## src/rtl/cache_axi_bridge_if.sv

```systemverilog
// Signal bundle between cache_top, cache_axi_bridge and the AXI memory port.
// The slave modport is the bridge view; master is the cache/memory environment view.
interface cache_axi_bridge_if #(
  parameter int BYTES_PER_LINE = 64,
  parameter int ADDR_WIDTH     = 32
);
  logic                        rd_req;
  logic [2:0]                  rd_type;
  logic [ADDR_WIDTH-1:0]       rd_addr;
  logic                        rd_rdy;
  logic                        ret_valid;
  logic                        ret_last;
  logic [31:0]                 ret_data;
  logic                        wr_req;
  logic [2:0]                  wr_type;
  logic [ADDR_WIDTH-1:0]       wr_addr;
  logic [3:0]                  wr_wstrb;
  logic [BYTES_PER_LINE*8-1:0] wr_data;
  logic                        wr_rdy;
  logic [3:0]                  arid;
  logic [ADDR_WIDTH-1:0]       araddr;
  logic [7:0]                  arlen;
  logic [2:0]                  arsize;
  logic [1:0]                  arburst;
  logic                        arvalid;
  logic                        arready;
  logic [3:0]                  rid;
  logic [31:0]                 rdata;
  logic [1:0]                  rresp;
  logic                        rlast;
  logic                        rvalid;
  logic                        rready;
  logic [3:0]                  awid;
  logic [ADDR_WIDTH-1:0]       awaddr;
  logic [7:0]                  awlen;
  logic [2:0]                  awsize;
  logic [1:0]                  awburst;
  logic                        awvalid;
  logic                        awready;
  logic [3:0]                  wid;
  logic [31:0]                 wdata;
  logic [3:0]                  wstrb;
  logic                        wlast;
  logic                        wvalid;
  logic                        wready;
  logic [3:0]                  bid;
  logic [1:0]                  bresp;
  logic                        bvalid;
  logic                        bready;

  modport slave (
    input  rd_req, rd_type, rd_addr, wr_req, wr_type, wr_addr, wr_wstrb, wr_data,
    input  arready, rid, rdata, rresp, rlast, rvalid, awready, wready, bid, bresp, bvalid,
    output rd_rdy, ret_valid, ret_last, ret_data, wr_rdy,
    output arid, araddr, arlen, arsize, arburst, arvalid, rready,
    output awid, awaddr, awlen, awsize, awburst, awvalid, wid, wdata, wstrb, wlast, wvalid, bready
  );

  modport master (
    output rd_req, rd_type, rd_addr, wr_req, wr_type, wr_addr, wr_wstrb, wr_data,
    output arready, rid, rdata, rresp, rlast, rvalid, awready, wready, bid, bresp, bvalid,
    input  rd_rdy, ret_valid, ret_last, ret_data, wr_rdy,
    input  arid, araddr, arlen, arsize, arburst, arvalid, rready,
    input  awid, awaddr, awlen, awsize, awburst, awvalid, wid, wdata, wstrb, wlast, wvalid, bready
  );
endinterface

```

## src/rtl/cache_axi_bridge.sv

```systemverilog
// Cache refill/write-back to AXI burst bridge with a one-line write-back buffer.
// CACHE_BRIDGE_LINE_HAZARD_EN: only reads to the buffered line wait for the write-back.
module cache_axi_bridge #(
  parameter int BYTES_PER_LINE = 64,
  parameter int ADDR_WIDTH     = 32
) (
  input logic              clk,
  input logic              resetn,
  cache_axi_bridge_if.slave bus
);
  localparam int WORDS = BYTES_PER_LINE / 4;
  localparam int CNT_W = $clog2(WORDS);
  localparam logic [7:0]       LINE_LEN  = 8'(WORDS - 1);
  localparam logic [CNT_W-1:0] LAST_IDX  = CNT_W'(WORDS - 1);
  localparam logic [2:0]       TYPE_LINE = 3'b100;

  typedef enum logic [1:0] {R_IDLE, R_AR, R_DATA} rd_state_t;
  typedef enum logic [1:0] {W_IDLE, W_AW, W_DATA, W_RESP} wr_state_t;

  function automatic logic [2:0] size_of(input logic [2:0] t);
    case (t)
      3'b000:  size_of = 3'b000;
      3'b001:  size_of = 3'b001;
      default: size_of = 3'b010;
    endcase
  endfunction

  rd_state_t             r_rd_state, w_rd_state_nxt;
  wr_state_t             r_wr_state, w_wr_state_nxt;
  logic [ADDR_WIDTH-1:0] r_rd_addr, r_wr_addr;
  logic [2:0]            r_rd_type, r_wr_type;
  logic [3:0]            r_wr_strb;
  logic [31:0]           r_wr_buf [WORDS];
  logic [CNT_W-1:0]      r_wcnt;
  logic w_rd_fire, w_wr_fire, w_wr_rdy, w_hazard;
  logic w_rd_line, w_wr_line, w_w_fire, w_w_last;
  logic w_unused;

  assign w_wr_rdy  = (r_wr_state == W_IDLE);
  assign w_rd_fire = bus.rd_req && bus.rd_rdy;
  assign w_wr_fire = bus.wr_req && w_wr_rdy;
  assign w_rd_line = (r_rd_type == TYPE_LINE);
  assign w_wr_line = (r_wr_type == TYPE_LINE);
  assign w_w_fire  = (r_wr_state == W_DATA) && bus.wready;
  assign w_w_last  = !w_wr_line || (r_wcnt == LAST_IDX);
  assign w_unused  = ^{bus.rid, bus.rresp, bus.bid, bus.bresp};

`ifdef CACHE_BRIDGE_LINE_HAZARD_EN
  function automatic logic same_line(input logic [ADDR_WIDTH-1:0] a, input logic [ADDR_WIDTH-1:0] b);
    same_line = ((a >> $clog2(BYTES_PER_LINE)) == (b >> $clog2(BYTES_PER_LINE)));
  endfunction
  assign w_hazard = ((r_wr_state != W_IDLE) && same_line(bus.rd_addr, r_wr_addr)) ||
                    (w_wr_fire && same_line(bus.rd_addr, bus.wr_addr));
`else
  assign w_hazard = (r_wr_state != W_IDLE) || w_wr_fire;
`endif

  assign bus.rd_rdy    = (r_rd_state == R_IDLE) && !w_hazard;
  assign bus.wr_rdy    = w_wr_rdy;
  assign bus.arid      = 4'd0;
  assign bus.araddr    = r_rd_addr;
  assign bus.arlen     = w_rd_line ? LINE_LEN : 8'd0;
  assign bus.arsize    = size_of(r_rd_type);
  assign bus.arburst   = 2'b01;
  assign bus.arvalid   = (r_rd_state == R_AR);
  assign bus.rready    = (r_rd_state == R_DATA);
  // Return path is a direct pass-through of the R channel, gated outside R_DATA.
  assign bus.ret_valid = (r_rd_state == R_DATA) && bus.rvalid;
  assign bus.ret_last  = (r_rd_state == R_DATA) && bus.rvalid && bus.rlast;
  assign bus.ret_data  = (r_rd_state == R_DATA) ? bus.rdata : 32'h0;
  assign bus.awid      = 4'd1;
  assign bus.awaddr    = r_wr_addr;
  assign bus.awlen     = w_wr_line ? LINE_LEN : 8'd0;
  assign bus.awsize    = size_of(r_wr_type);
  assign bus.awburst   = 2'b01;
  assign bus.awvalid   = (r_wr_state == W_AW);
  assign bus.wid       = 4'd1;
  assign bus.wdata     = r_wr_buf[r_wcnt];
  assign bus.wstrb     = w_wr_line ? 4'hf : r_wr_strb;
  assign bus.wlast     = (r_wr_state == W_DATA) && w_w_last;
  assign bus.wvalid    = (r_wr_state == W_DATA);
  assign bus.bready    = (r_wr_state == W_RESP);

  // Read state register and request capture.
  always_ff @(posedge clk or negedge resetn) begin
    if (!resetn) begin
      r_rd_state <= R_IDLE;
      r_rd_addr  <= {ADDR_WIDTH{1'b0}};
      r_rd_type  <= 3'b000;
    end else begin
      r_rd_state <= w_rd_state_nxt;
      if (w_rd_fire) begin
        r_rd_addr <= bus.rd_addr;
        r_rd_type <= bus.rd_type;
      end
    end
  end

  // Read next-state logic.
  always_comb begin
    w_rd_state_nxt = r_rd_state;
    case (r_rd_state)
      R_IDLE:  if (w_rd_fire) w_rd_state_nxt = R_AR; else w_rd_state_nxt = R_IDLE;
      R_AR:    if (bus.arready) w_rd_state_nxt = R_DATA; else w_rd_state_nxt = R_AR;
      R_DATA:  if (bus.rvalid && bus.rlast) w_rd_state_nxt = R_IDLE; else w_rd_state_nxt = R_DATA;
      default: w_rd_state_nxt = R_IDLE;
    endcase
  end

  // Write state register; the whole line is copied so the cache can move on at once.
  always_ff @(posedge clk or negedge resetn) begin
    if (!resetn) begin
      r_wr_state <= W_IDLE;
      r_wr_addr  <= {ADDR_WIDTH{1'b0}};
      r_wr_type  <= 3'b000;
      r_wr_strb  <= 4'h0;
      for (int i = 0; i < WORDS; i++) r_wr_buf[i] <= 32'h0;
    end else begin
      r_wr_state <= w_wr_state_nxt;
      if (w_wr_fire) begin
        r_wr_addr <= bus.wr_addr;
        r_wr_type <= bus.wr_type;
        r_wr_strb <= bus.wr_wstrb;
        for (int i = 0; i < WORDS; i++) r_wr_buf[i] <= bus.wr_data[i*32 +: 32];
      end
    end
  end

  // W beat counter, cleared while the address phase is pending.
  always_ff @(posedge clk or negedge resetn) begin
    if (!resetn) begin
      r_wcnt <= {CNT_W{1'b0}};
    end else if (r_wr_state == W_AW) begin
      r_wcnt <= {CNT_W{1'b0}};
    end else if (w_w_fire && !w_w_last) begin
      r_wcnt <= r_wcnt + {{(CNT_W-1){1'b0}}, 1'b1};
    end else begin
      r_wcnt <= r_wcnt;
    end
  end

  // Write next-state logic.
  always_comb begin
    w_wr_state_nxt = r_wr_state;
    case (r_wr_state)
      W_IDLE:  if (w_wr_fire) w_wr_state_nxt = W_AW; else w_wr_state_nxt = W_IDLE;
      W_AW:    if (bus.awready) w_wr_state_nxt = W_DATA; else w_wr_state_nxt = W_AW;
      W_DATA:  if (w_w_fire && w_w_last) w_wr_state_nxt = W_RESP; else w_wr_state_nxt = W_DATA;
      W_RESP:  if (bus.bvalid) w_wr_state_nxt = W_IDLE; else w_wr_state_nxt = W_RESP;
      default: w_wr_state_nxt = W_IDLE;
    endcase
  end
endmodule

```

## src/flat_wrapper.sv

```systemverilog
// flat-port wrapper written by rule: the top's interface ports become plain ports
module cache_axi_bridge_flat 
#(
  parameter int BYTES_PER_LINE = 64,
  parameter int ADDR_WIDTH     = 32
)
  (clk, resetn, bus_rd_req, bus_rd_type, bus_rd_addr, bus_wr_req, bus_wr_type, bus_wr_addr, bus_wr_wstrb, bus_wr_data, bus_arready, bus_rid, bus_rdata, bus_rresp, bus_rlast, bus_rvalid, bus_awready, bus_wready, bus_bid, bus_bresp, bus_bvalid, bus_rd_rdy, bus_ret_valid, bus_ret_last, bus_ret_data, bus_wr_rdy, bus_arid, bus_araddr, bus_arlen, bus_arsize, bus_arburst, bus_arvalid, bus_rready, bus_awid, bus_awaddr, bus_awlen, bus_awsize, bus_awburst, bus_awvalid, bus_wid, bus_wdata, bus_wstrb, bus_wlast, bus_wvalid, bus_bready);
  cache_axi_bridge_if #(.BYTES_PER_LINE(BYTES_PER_LINE), .ADDR_WIDTH(ADDR_WIDTH)) bus_i ();
  input logic clk;
  input logic resetn;
  input wire logic [$bits(bus_i.rd_req)-1:0] bus_rd_req;
  input wire logic [$bits(bus_i.rd_type)-1:0] bus_rd_type;
  input wire logic [$bits(bus_i.rd_addr)-1:0] bus_rd_addr;
  input wire logic [$bits(bus_i.wr_req)-1:0] bus_wr_req;
  input wire logic [$bits(bus_i.wr_type)-1:0] bus_wr_type;
  input wire logic [$bits(bus_i.wr_addr)-1:0] bus_wr_addr;
  input wire logic [$bits(bus_i.wr_wstrb)-1:0] bus_wr_wstrb;
  input wire logic [$bits(bus_i.wr_data)-1:0] bus_wr_data;
  input wire logic [$bits(bus_i.arready)-1:0] bus_arready;
  input wire logic [$bits(bus_i.rid)-1:0] bus_rid;
  input wire logic [$bits(bus_i.rdata)-1:0] bus_rdata;
  input wire logic [$bits(bus_i.rresp)-1:0] bus_rresp;
  input wire logic [$bits(bus_i.rlast)-1:0] bus_rlast;
  input wire logic [$bits(bus_i.rvalid)-1:0] bus_rvalid;
  input wire logic [$bits(bus_i.awready)-1:0] bus_awready;
  input wire logic [$bits(bus_i.wready)-1:0] bus_wready;
  input wire logic [$bits(bus_i.bid)-1:0] bus_bid;
  input wire logic [$bits(bus_i.bresp)-1:0] bus_bresp;
  input wire logic [$bits(bus_i.bvalid)-1:0] bus_bvalid;
  output wire logic [$bits(bus_i.rd_rdy)-1:0] bus_rd_rdy;
  output wire logic [$bits(bus_i.ret_valid)-1:0] bus_ret_valid;
  output wire logic [$bits(bus_i.ret_last)-1:0] bus_ret_last;
  output wire logic [$bits(bus_i.ret_data)-1:0] bus_ret_data;
  output wire logic [$bits(bus_i.wr_rdy)-1:0] bus_wr_rdy;
  output wire logic [$bits(bus_i.arid)-1:0] bus_arid;
  output wire logic [$bits(bus_i.araddr)-1:0] bus_araddr;
  output wire logic [$bits(bus_i.arlen)-1:0] bus_arlen;
  output wire logic [$bits(bus_i.arsize)-1:0] bus_arsize;
  output wire logic [$bits(bus_i.arburst)-1:0] bus_arburst;
  output wire logic [$bits(bus_i.arvalid)-1:0] bus_arvalid;
  output wire logic [$bits(bus_i.rready)-1:0] bus_rready;
  output wire logic [$bits(bus_i.awid)-1:0] bus_awid;
  output wire logic [$bits(bus_i.awaddr)-1:0] bus_awaddr;
  output wire logic [$bits(bus_i.awlen)-1:0] bus_awlen;
  output wire logic [$bits(bus_i.awsize)-1:0] bus_awsize;
  output wire logic [$bits(bus_i.awburst)-1:0] bus_awburst;
  output wire logic [$bits(bus_i.awvalid)-1:0] bus_awvalid;
  output wire logic [$bits(bus_i.wid)-1:0] bus_wid;
  output wire logic [$bits(bus_i.wdata)-1:0] bus_wdata;
  output wire logic [$bits(bus_i.wstrb)-1:0] bus_wstrb;
  output wire logic [$bits(bus_i.wlast)-1:0] bus_wlast;
  output wire logic [$bits(bus_i.wvalid)-1:0] bus_wvalid;
  output wire logic [$bits(bus_i.bready)-1:0] bus_bready;
  assign bus_i.rd_req = bus_rd_req;
  assign bus_i.rd_type = bus_rd_type;
  assign bus_i.rd_addr = bus_rd_addr;
  assign bus_i.wr_req = bus_wr_req;
  assign bus_i.wr_type = bus_wr_type;
  assign bus_i.wr_addr = bus_wr_addr;
  assign bus_i.wr_wstrb = bus_wr_wstrb;
  assign bus_i.wr_data = bus_wr_data;
  assign bus_i.arready = bus_arready;
  assign bus_i.rid = bus_rid;
  assign bus_i.rdata = bus_rdata;
  assign bus_i.rresp = bus_rresp;
  assign bus_i.rlast = bus_rlast;
  assign bus_i.rvalid = bus_rvalid;
  assign bus_i.awready = bus_awready;
  assign bus_i.wready = bus_wready;
  assign bus_i.bid = bus_bid;
  assign bus_i.bresp = bus_bresp;
  assign bus_i.bvalid = bus_bvalid;
  assign bus_rd_rdy = bus_i.rd_rdy;
  assign bus_ret_valid = bus_i.ret_valid;
  assign bus_ret_last = bus_i.ret_last;
  assign bus_ret_data = bus_i.ret_data;
  assign bus_wr_rdy = bus_i.wr_rdy;
  assign bus_arid = bus_i.arid;
  assign bus_araddr = bus_i.araddr;
  assign bus_arlen = bus_i.arlen;
  assign bus_arsize = bus_i.arsize;
  assign bus_arburst = bus_i.arburst;
  assign bus_arvalid = bus_i.arvalid;
  assign bus_rready = bus_i.rready;
  assign bus_awid = bus_i.awid;
  assign bus_awaddr = bus_i.awaddr;
  assign bus_awlen = bus_i.awlen;
  assign bus_awsize = bus_i.awsize;
  assign bus_awburst = bus_i.awburst;
  assign bus_awvalid = bus_i.awvalid;
  assign bus_wid = bus_i.wid;
  assign bus_wdata = bus_i.wdata;
  assign bus_wstrb = bus_i.wstrb;
  assign bus_wlast = bus_i.wlast;
  assign bus_wvalid = bus_i.wvalid;
  assign bus_bready = bus_i.bready;
  cache_axi_bridge #(.BYTES_PER_LINE(BYTES_PER_LINE), .ADDR_WIDTH(ADDR_WIDTH)) u_core (.clk(clk), .resetn(resetn), .bus(bus_i));
endmodule
```

## config.mk

```make
export PLATFORM = ihp-sg13g2
export DESIGN_NAME = cache_axi_bridge_flat
export DESIGN_NICKNAME = d
export VERILOG_FILES = /design/src/rtl/cache_axi_bridge_if.sv /design/src/rtl/cache_axi_bridge.sv /design/src/flat_wrapper.sv
export SDC_FILE = /design/constraint.sdc
export NUM_CORES = 1
export LEC_CHECK = 0
export BUFFER_PORTS_ARGS = -buffer_cell sg13g2_buf_2
export CAP_MARGIN = 5
export CORE_MARGIN = 24
export CORE_UTILIZATION = 49
export DETAILED_ROUTE_END_ITERATION = 10
export GPL_ROUTABILITY_DRIVEN = 0
export PLACE_DENSITY = 0.79
export SLEW_MARGIN = 20
export SYNTH_ARGS = -nofsm -noshare
export SYNTH_HDL_FRONTEND = slang
export SYNTH_SLANG_ARGS = --single-unit
export TNS_END_PERCENT = 10
```

## constraint.sdc

```tcl
create_clock -name clk -period 1.4 [get_ports clk]
set_clock_uncertainty 0.1 [all_clocks]
set_input_delay 0.28 -clock clk [delete_from_list [all_inputs] [get_ports clk]]
set_output_delay 0.28 -clock clk [all_outputs]
set_load 0.1 [all_outputs]
```

# After elaboration in Yosys (flattened, before gate mapping)

Cells that the tools add are included.
W data, S select, Z words.

Muxes and demuxes: 20
Bitwise operators: 1
Add/sub/neg operators: 1
Reductions and logical operators: 21
Eq/ne operators: 10
Magnitude comparators: 1

Operators by type and width:

| operator              | number |
|---|---|
| $bmux W32 S4          | 1 |
| $mux W32              | 3 |
| $mux W4               | 5 |
| $logic_and A1 B1 Y1   | 10 |
| $mux W2               | 4 |
| $pmux W2 S2           | 2 |
| $pmux W2 S4           | 1 |
| $eq A2 B2 Y1 const B  | 3 |
| $eq A3 B1 Y1 const B  | 2 |
| $eq A3 B3 Y1 const B  | 2 |
| $logic_not A3 Y1      | 2 |
| $pmux W2 S3           | 1 |
| $ge A5 B5 Y1 const B  | 1 |
| $not A4 Y5            | 1 |
| $add A4 B1 Y4 const B | 1 |
| $eq A2 B1 Y1 const B  | 2 |
| $eq A4 B4 Y1 const B  | 1 |
| $logic_not A2 Y1      | 2 |
| $reduce_bool A2 Y1    | 2 |
| $logic_not A1 Y1      | 3 |
| $mux W1               | 3 |
| $logic_or A1 B1 Y1    | 2 |

Output and inout port bits: 180
Register bits after elaboration: 594
Logic and storage cells: 78

# Logic depth before layout (Yosys ltp)

Gate-level depths: netlist of run 1.

Depth after elaboration: 8
Mapped depth: 9
Mapped depth without buffers: 5

# Least setup slack after synthesis of run 1

Ideal clock, no wire load.

Kind: reg2reg
Start: reg u_core.r_wr_state[0]
End: reg u_core.r_rd_addr[10], in the netlist u_core.bus.araddr[10]
Stages on the path, launching flop included: 9
Arrival: 1.759 ns
Data required time: 1.176 ns
Setup slack: -0.583 ns
Setup time: 0.124 ns
Clock period less this slack: 1.983 ns
Cells stage by stage: dfrbpq_1 > buf_16 > nor2_2 > nand2b_2 > nor3_2 > nand2_2 > buf_8 > buf_16 > mux2_1

Word-level cells in the longest chain between the ends: 6
Elaborated cells on any way between the ends: 7

Ends and longest elaborated chain:

| what                   | line                    | text |
|---|---|---|
| start, declared        | cache_axi_bridge.sv:29  | `wr_state_t r_wr_state, w_wr_state_nxt;` |
| start signal, assigned | cache_axi_bridge.sv:119 | `r_wr_state <= w_wr_state_nxt;` |
| $logic_not A2 Y1       | cache_axi_bridge.sv:39  | `assign w_wr_rdy = (r_wr_state == W_IDLE);` |
| via bus_wr_rdy         | flat_wrapper.sv:34      | `output wire logic [$bits(bus_i.wr_rdy)-1:0] bus_wr_rdy;` |
| $logic_and A1 B1 Y1    | cache_axi_bridge.sv:41  | `assign w_wr_fire = bus.wr_req && w_wr_rdy;` |
| $logic_or A1 B1 Y1     | cache_axi_bridge.sv:55  | `assign w_hazard = (r_wr_state != W_IDLE) \|\| w_wr_fire;` |
| $logic_not A1 Y1       | cache_axi_bridge.sv:58  | `assign bus.rd_rdy = (r_rd_state == R_IDLE) && !w_hazard;` |
| $logic_and A1 B1 Y1    | cache_axi_bridge.sv:58  |  |
| via bus_rd_rdy         | flat_wrapper.sv:30      | `output wire logic [$bits(bus_i.rd_rdy)-1:0] bus_rd_rdy;` |
| $logic_and A1 B1 Y1    | cache_axi_bridge.sv:40  | `assign w_rd_fire = bus.rd_req && bus.rd_rdy;` |
| end signal, assigned   | cache_axi_bridge.sv:88  | `r_rd_addr <= {ADDR_WIDTH{1'b0}};` |
| end signal, assigned   | cache_axi_bridge.sv:93  | `r_rd_addr <= bus.rd_addr;` |
| end, declared          | cache_axi_bridge.sv:30  | `logic [ADDR_WIDTH-1:0] r_rd_addr, r_wr_addr;` |

The timed path passes the listed nets, and every way through them passes these cells.
A chain may end at the register's enable or synchronous reset.

# Worst setup path in the final report of run 1

Start: reg u_core.r_wcnt[2]
End: out bus_wdata[13]

Word-level cells in the longest chain between the ends: 4

Ends and longest elaborated chain:

| what                                        | line                    | text |
|---|---|---|
| start, declared                             | cache_axi_bridge.sv:34  | `logic [CNT_W-1:0] r_wcnt;` |
| start signal, assigned                      | cache_axi_bridge.sv:132 | `r_wcnt <= {CNT_W{1'b0}};` |
| start signal, assigned                      | cache_axi_bridge.sv:134 | `r_wcnt <= {CNT_W{1'b0}};` |
| start signal, assigned                      | cache_axi_bridge.sv:136 | `r_wcnt <= r_wcnt + {{(CNT_W-1){1'b0}}, 1'b1};` |
| $not A4 Y5 (implied by the code)            | cache_axi_bridge.sv:78  | `assign bus.wdata = r_wr_buf[r_wcnt];` |
| $bmux W32 S4                                | cache_axi_bridge.sv:78  |  |
| $mux W32 (implied by the code) (2 in a row) | cache_axi_bridge.sv:78  |  |
| end, declared                               | flat_wrapper.sv:49      | `output wire logic [$bits(bus_i.wdata)-1:0] bus_wdata;` |

No other way between the ends. The select of a mux whose other input is x is not followed.

==> results of run 1 <==
-- area by class of cell --
type | count | area share, %
Multi-Input combinational cell | 1228 | 23.9
Inverter | 18 | 0.159
Timing Repair Buffer | 1859 | 33.1
Clock buffer | 98 | 5.65
Sequential cell | 594 | 37.0
Tie cell | 26 | 0.240
-- worst min-delay path by stage --
stage / to / slack, ps / cells after the start
6_report: u_core.r_wr_buf[164] / 60 / 2
5_1_grt: u_core.r_wr_buf[381] / 2 / 2
4_1_cts: u_core.r_wr_buf[191] / 0.04 / 2
3_5_place_dp: u_core.r_wr_buf[14] / 200 / 2
3_3_place_gp: u_core.r_wr_buf[14] / 190 / 2
2_1_floorplan: u_core.r_wr_buf[14] / 180 / 2
-- metal layers --
| metal | wire length, um | track usage [%] |
|---|---|---|
| Metal2 | 103000 | 41.4 |
| Metal3 | 74200 | 22.7 |
| Metal4 | 17700 | 1.40 |
| Metal5 | 332 | 0 |
-- cells in the final DEF (no fill, tap or decap), types with 10 or more instances in the layout --
master / synthesis / final
sg13g2_buf_1: 39 / 228
sg13g2_nand3_1: 10 / 10
sg13g2_buf_16: 46 / 193
sg13g2_tielo: 1 / 22
sg13g2_dfrbpq_1: 594 / 588
sg13g2_and2_2: 0 / 35
sg13g2_buf_2: 23 / 817
sg13g2_nand2b_1: 53 / 49
sg13g2_nor3_1: 23 / 20
sg13g2_dlygate4sd3_1: 0 / 544
sg13g2_a22oi_1: 17 / 17
sg13g2_or2_1: 13 / 12
sg13g2_buf_8: 60 / 133
sg13g2_a221oi_1: 24 / 24
sg13g2_a21oi_2: 0 / 13
sg13g2_nand2_1: 25 / 19
sg13g2_nor2_1: 101 / 85
sg13g2_and2_1: 53 / 18
sg13g2_mux4_1: 53 / 53
sg13g2_o21ai_1: 127 / 127
sg13g2_inv_1: 14 / 13
sg13g2_nand2_2: 5 / 11
sg13g2_buf_4: 13 / 42
sg13g2_mux2_1: 637 / 637
sg13g2_a21oi_1: 52 / 39
sg13g2_nor2_2: 4 / 20
-- synth_stat cells, drive strengths merged (5+ instances only) --
cell / number / area, um2
and2: 53 / 481
mux2: 637 / 11600
inv: 18 / 112
nand2b: 54 / 495
or2: 14 / 129
o21ai: 127 / 1150
nor3: 24 / 225
nand3: 10 / 90.7
nor2b: 8 / 72.6
buf: 181 / 4180
nor2: 105 / 777
nand2: 30 / 236
dfrbpq: 594 / 29100
nand3b: 6 / 76.2
mux4: 53 / 2020
a221oi: 24 / 348
a22oi: 17 / 184
a21oi: 52 / 472
a21o: 5 / 63.5
-- kinds of logic (layout without fill, tap and decap cells) --
group	Yosys count	after routing	share of synthesized area, %
xor gates and xnor gates	1	1	0.0280
and+or+nand+nor	312	312	5.17
AOI/OAI and AO/OA	225	225	4.28
DFF	594	594	56.1
other	2	26	0.0280
muxes	690	690	26.2
buffers and inverters	199	1975	8.27
-- sequential cells by signal, summed over array words and instances, names as in the netlist --
| register | count |
|---|---|
| u_core.bus.araddr | 32 |
| u_core.bus.awaddr | 32 |
| u_core.r_rd_state | 2 |
| u_core.r_rd_type | 3 |
| u_core.r_wcnt | 4 |
| u_core.r_wr_buf | 512 |
| u_core.r_wr_state | 2 |
| u_core.r_wr_strb | 4 |
| u_core.r_wr_type | 3 |
-- what timing repair did --
action	4_1_cts	5_1_grt
resized for setup	140	114
endpoints found under the setup margin	91	291
endpoints found under the hold margin	368	175
setup buffers	26	29
hold buffers	367	177
pin swaps	67	62
-- power groups by stage --
stage	clock [mW]	combinational, mW	sequential, mW
finish	15.8	33.5	38.7
global route	16.3	34.5	39.0
CTS	15.4	31.1	37.8
detailed placement	0	29.7	37.9
global placement	0	29.2	37.6
floorplan	0	16.8	39.7
==> results.txt, run 1 <==
- The synthesized netlist contains 38 unique library cells.
- Across all hold checks on the routed design, the worst slack comes to 61.7 ps.
- Clock tree synthesis inserted a total of 92 buffers.
- Final setup viols: 81
- Final WL: 195000 um
- For this run, the top clock speed supported by timing is 448 MHz.
- Level count of the clock H-tree: 4
- The analysis attributes to net switching a power of 27.0 mW.
- Setup total negative slack on the finished layout was measured at -25540 ps.
* Number of vias in the routed layout: 26.8k
- Avg WL per Cell: 51.1 um
- WP buf/inv: 7
- Of the synthesized area, sequential elements account for 56.1%.
* Total Power Consumption: 87.9 mW
- Power density over the cells: 1120 nW/um2
* CTS clk-pin slew, worst paths: 30 ps
* Start point of the worst min-delay path: bus_wr_data[324]
* Maximum number of pins on one net before global-route repair: 17
* Number of global-route vias before repair: 25.1k
* Overall die width: 373 um
- Among all flip-flop cells after synthesis, the most frequent one is sg13g2_dfrbpq_1.
- The run finished, with violations left.
* Register area: 29100 um2
* Number of remaining DRC errors: 0
- Ratio of cells with drive above 1 in the final layout: 33.9%
- Core region area: 105000 um2
- Depth of the worst register-to-register path: 9
- Max capacitance violation total: 0
- The detail route stage leaves a number of antenna-violating nets equal to 0.
- Sequential share of power: 44.0%
* Type of the tightest min-delay check: in2reg
* Post-Place Cell Area: 63300 um2
- Largest vdd supply drop: 0.0164 V
- For this run, the number of Yosys warnings is 1.
- Stages on the worst setup path: 12
- Vias per std cell: 7.02
* Detailed Route Iter0 Violations: 2607
* Worst slack at placement: -577 ps
- Summed area of non-filler cells in the final layout: 78700 um2
* Clock net sink count: 594
- The number of hold violations in the final report came to 0.
- Die outline height: 373 um
* Share of the clock period used by the worst path: 159%
- # IOs: 820
- Global routing used 15.8% of the available tracks.
* Setup slack after layout: -832 ps
* Launch instance of the worst register-to-register path: u_core.r_wcnt[2]
* HPWL Detailed: 127000 um
* Multi-input gate area: 18800 um2
* Pins over their fanout limit: 1
* Switching power share of the total: 30.7%
- After synthesis, the mean cell area works out to 25.7 um2.
* Placed instance count: 3134
- Synthesized cell area: 51900 um2
* Failing checks: max-fanout violations, negative setup slack
- Clock share of power: 18.0%
- Cell internal power was estimated by the tool at 60.9 mW.
- Worst r2r dst: u_core.r_wcnt[1]
- Grt ovf: 0
- Counting along the longest clock path gives a buffer depth of 3.
- The flow inserted 0 tap cells.
- Diode count: 0
- Fillcell total: 3364
* Top fanout value on the critical path: 8
- Critical path's slowest cell: sg13g2_dfrbpq_2
* Initial antenna violation count: 3
* Length of the first detailed-routing pass in iterations: 7
* Standard-cell row count: 85
* Port Buffer Count: 781
- Crit path launch: u_core.r_wcnt[2]
* Cell-by-cell listing of the critical path: buf_8, buf_8, buf_16, buf_8, buf_16, mux2_1, nor2_2, nor3_1, a22oi_1, o21ai_1, buf_2, buf_16
- The worst setup path is captured at an output port.
- Among cell families on the critical path, the largest total delay comes from buffers and inverters.
* Die footprint: 139000 um2
- At the pin with the least slew margin, the transition time is 383 ps.
* Worst skew pair latency: 370 ps
* Final standard cell count with taps included and fillers excluded: 3823
- The smallest clock period supported by the final layout is computed as 2230 ps.
- The first global-routing pass estimated 239000 um of wire.
- At the worst endpoint, the arrival time is 1850 ps.
* Area growth from synthesis to layout: 51.6%
- Critical path data required time: 1020 ps
- In this run the register-to-register setup slack is -160 ps.
- Crit path to: bus_wdata[13]
- CTS tree: built
* NumNets Final: 4459
- Once the floorplan was initialized, standard cells occupied 49.6% of the core.
* Cell count after synthesis: 2023
- Unrepaired setup endpoints after global routing: true
- Clk Tree Root Cell: sg13g2_buf_16
* Static power due to leakage: 2680 nW
- Headroom to the max-slew limit came out at 84.7%.
- The count of pins over their slew limit is 0.
- Core Util, Final: 75.2%
- The worst setup path is launched from a register.
* Gate power share: 38.1%
* Critical Setup Path Class: reg2out
* Slowest stage delay, CP: 230 ps
- Synthesis inferred 594 register bits.
(Power assumes the default switching activity.)
==> inputs of run 2 (changes only) <==
Settings changed: SETUP_SLACK_MARGIN from default to 0.05.
==> results.txt, run 2 (synthesis gave the netlist of run 1 again) <==
* Outcome: finished with violations
- Failing checks: max-fanout violations, negative setup slack
* Top fanout value on the critical path: 6 (-2)
- The routed length per instance was 51.1 um (about the same).
- Die footprint: 139000 um2 (unchanged)
- Most common cell after layout, fill and taps aside: sg13g2_buf_2
- Starting utilization of the core area: 49.6% (unchanged)
- The net count reported at finish came to 4407 (-1.2%).
- The number of input and output port buffers inserted was 781 (unchanged).
* Type of the tightest min-delay check: in2reg
- The width of the chip was 373 um (unchanged).
* Post-Place Cell Area: 63700 um2 (+0.53%)
* Final ANT Viol Nets: 0 (unchanged)
- Clock buffer depth: 3 (unchanged)
- TritonCTS built the clock tree.
- In this run the critical register-to-register path is captured at u_core.r_wcnt[2].
- The sequential power share was 44.1% (about the same).
* Final setup viols: 84 (+3.7%)
- The logic depth of the worst register-to-register path is 8 (-1).
* Max Slew Vio Count: 0 (unchanged)
- The longest individual stage delay on the worst path is 260 ps (+30 ps).
- Level count of the clock H-tree: 4 (unchanged)
- The peak supply drop came to 0.0650 V (+300%).
* Cell-by-cell listing of the critical path: buf_2, buf_8, buf_16, buf_1, buf_8, mux2_1, a221oi_1, nand2b_1, o21ai_1, nor2_2, buf_16
- Number of remaining DRC errors: 0 (unchanged)
- Maximum number of pins on one net before global-route repair: 17 (unchanged)
* Metal4 track utilization from global routing: 1.75% (+0.35 points)
- Worst hold margin: 61.1 ps (-0.568 ps)
- The via count came to 26.5k (-1.3%).
* Hold Path Depth: 2 (unchanged)
* Final Critical Period: 2240 ps (+6.50 ps)
- Power density over the cells: 1120 nW/um2 (about the same)
- The first-pass GRT wire length is 247000 um (+3.1%).
- Register ranked first by flip-flop count: u_core.r_wr_buf
- The placeable core area was 105000 um2 (unchanged).
- The insertion delay of the later-clocked pin in the worst-skew pair is 350 ps (-20 ps).
* Summed area of non-filler cells in the final layout: 78200 um2 (-0.55%)
- Clock share of power: 18.1% (about the same)
* Vias per std cell: 7.02 (about the same)
- STA classifies the critical path endpoint as an output port.
* Number of global-route vias before repair: 25.6k (+2.2%)
* Worst slack at placement: -585 ps (-7.63 ps)
* Initial antenna violation count: 1 (-2)
- The number of search-and-repair iterations in the first detailed-routing pass was 5 (-2).
* Maximum achievable frequency: 447 MHz (-0.29%)
- Setup slack after layout: -838 ps (-6.50 ps)
- Unrepaired setup endpoints after global routing: true
- Switching power share of the total: 30.8% (+0.072 points)
- The standard-cell row count was 85 (unchanged).
* Gate power share: 37.8% (-0.3 points)
- Diode count: 0 (unchanged)
- The number of max-fanout violations in the final report was 1 (unchanged).
- The area growth from synthesis to layout is 50.7%.
* Well tap count: 0 (unchanged)
- In this run the clock root is driven by a sg13g2_buf_16.
- The floorplan die height is 373 um (unchanged).
- In the layout the commonest cells are 824 x sg13g2_buf_2, 636 x sg13g2_mux2_1, 587 x sg13g2_dfrbpq_1.
- # IOs: 820 (unchanged)
* Final hold violation count: 0 (unchanged)
- Total negative setup slack: -30560 ps (-5010 ps)
- The final instance count without filler cells was 3771 (-1.4%).
- Global Route Metal2 Usage: 42.5% (+1.2 points)
* Cell internal power dissipation: 60.6 mW (-0.64%)
- The data arrival time at the worst-slack endpoint came to 1860 ps (about the same).
- The flip-flop count of the largest register, all copies and words added is 512 (unchanged).
- Final WL: 193000 um (-1.4%)
* CTS clk-pin slew, worst paths: 30 ps (about the same)
- The total of max-cap violations is 0 (unchanged).
* Critical Setup Path Class: reg2out
* Startpoint kind of the worst setup timing path: register
* Switching power: 26.9 mW (-0.30%)
* Crit path to: bus_wdata[7]
- The Metal3 capacity usage during global routing was 23.4% (+0.74 points).
- Share of the clock period used by the worst path: 160% (+0.46 points)
- Placed instance count: 3127 (-0.22%)
* Clock net sink count: 594 (unchanged)
- Tracing the worst setup path back leads to its startpoint at u_core.r_wcnt[2].
* Slew @ Worst Pin: 471 ps (+87.6 ps)
- Ratio of cells with drive above 1 in the final layout: 34.7% (+0.84 points)
- Grt ovf: 0 (unchanged)
* Reg2Reg Setup Slack: -60 ps (+100 ps)
- GRT busiest layer: Metal2
- Static power due to leakage: 2700 nW (+0.86%)
- HPWL Detailed: 127000 um (about the same)
- The remaining max-slew budget at the tightest pin was 81.2% (-3.5 points).
- Total Routing Usage GR: 16.4% (+0.56 points)
- The initial detailed-routing violation count is 2745 (+5.3%).
- Among all stages on the critical path, the largest delay is contributed by sg13g2_a221oi_1.
- The number of buffers added by the clock tree synthesis step was 92 (unchanged).
- In this run the critical register-to-register path is launched from u_core.r_wcnt[2].
* Critical path data required time: 1020 ps (about the same)
-- run 2: final cells by class --
cell class              count  area, um2
flip-flops and latches    594      29100
tie cells                  26        189
repair buffers           1807      25600
multi-input cells        1228      18700
fillers                  3382      26300
inverters                  18        114
clock buffers              98       4450
-- run 2: worst min-delay path by stage --
stage / from / endpoint / slack (ps)
3_3_place_gp: u_core.r_wr_buf[5] / u_core.r_wr_buf[5] / 200
2_1_floorplan: u_core.r_wr_buf[14] / u_core.r_wr_buf[14] / 180
5_1_grt: bus_wr_data[466] / u_core.r_wr_buf[50] / -30
3_5_place_dp: u_core.r_wr_buf[352] / u_core.r_wr_buf[352] / 210
4_1_cts: bus_wr_data[111] / u_core.r_wr_buf[399] / 0.04
6_report: bus_wr_data[360] / u_core.r_wr_buf[136] / 60
-- run 2: power groups by stage --
stage | Sequential, mW | Clock [mW] | Combinational [mW]
after global placement | 37.6 | 0 | 29.3
final | 38.6 | 15.8 | 33.0
after global routing | 39.0 | 16.3 | 34.1
after detailed placement | 37.9 | 0 | 29.7
after floorplan | 39.7 | 0 | 16.8
after CTS | 37.8 | 15.3 | 31.3
-- run 2: what timing repair did --
item                       4_1_cts  5_1_grt
resized for setup              117      105
setup endpoints to repair      160      215
pin swaps                       43       54
setup buffers                   28       17
hold buffers                   430       76
hold endpoints to repair       431       76
-- run 2: worst max-delay path, delay by kind of cell, from the launching register on --
family	cells	cell delay [ps]
multiplexers	1	170
flip-flops	1	210
AND/OR/NAND/NOR	2	260
AO/OA/AOI/OAI	2	340
buffers and inverters	6	520
-- run 2: routing by layer --
layer / part of all wire, % / wire length, um
Metal4: 8.9 / 17100
Metal2: 52 / 100000
Metal3: 39 / 74500
Metal5: 0.27 / 523
-- run 2: stage by stage --
stage | util, % | total power, mW
after floorplan | - | 56.5
after global placement | 60.9 | 66.9
after detailed placement | 60.9 | 67.7
after CTS | 72.9 | 84.4
after global routing | 74.8 | 89.4
final | 74.8 | 87.5
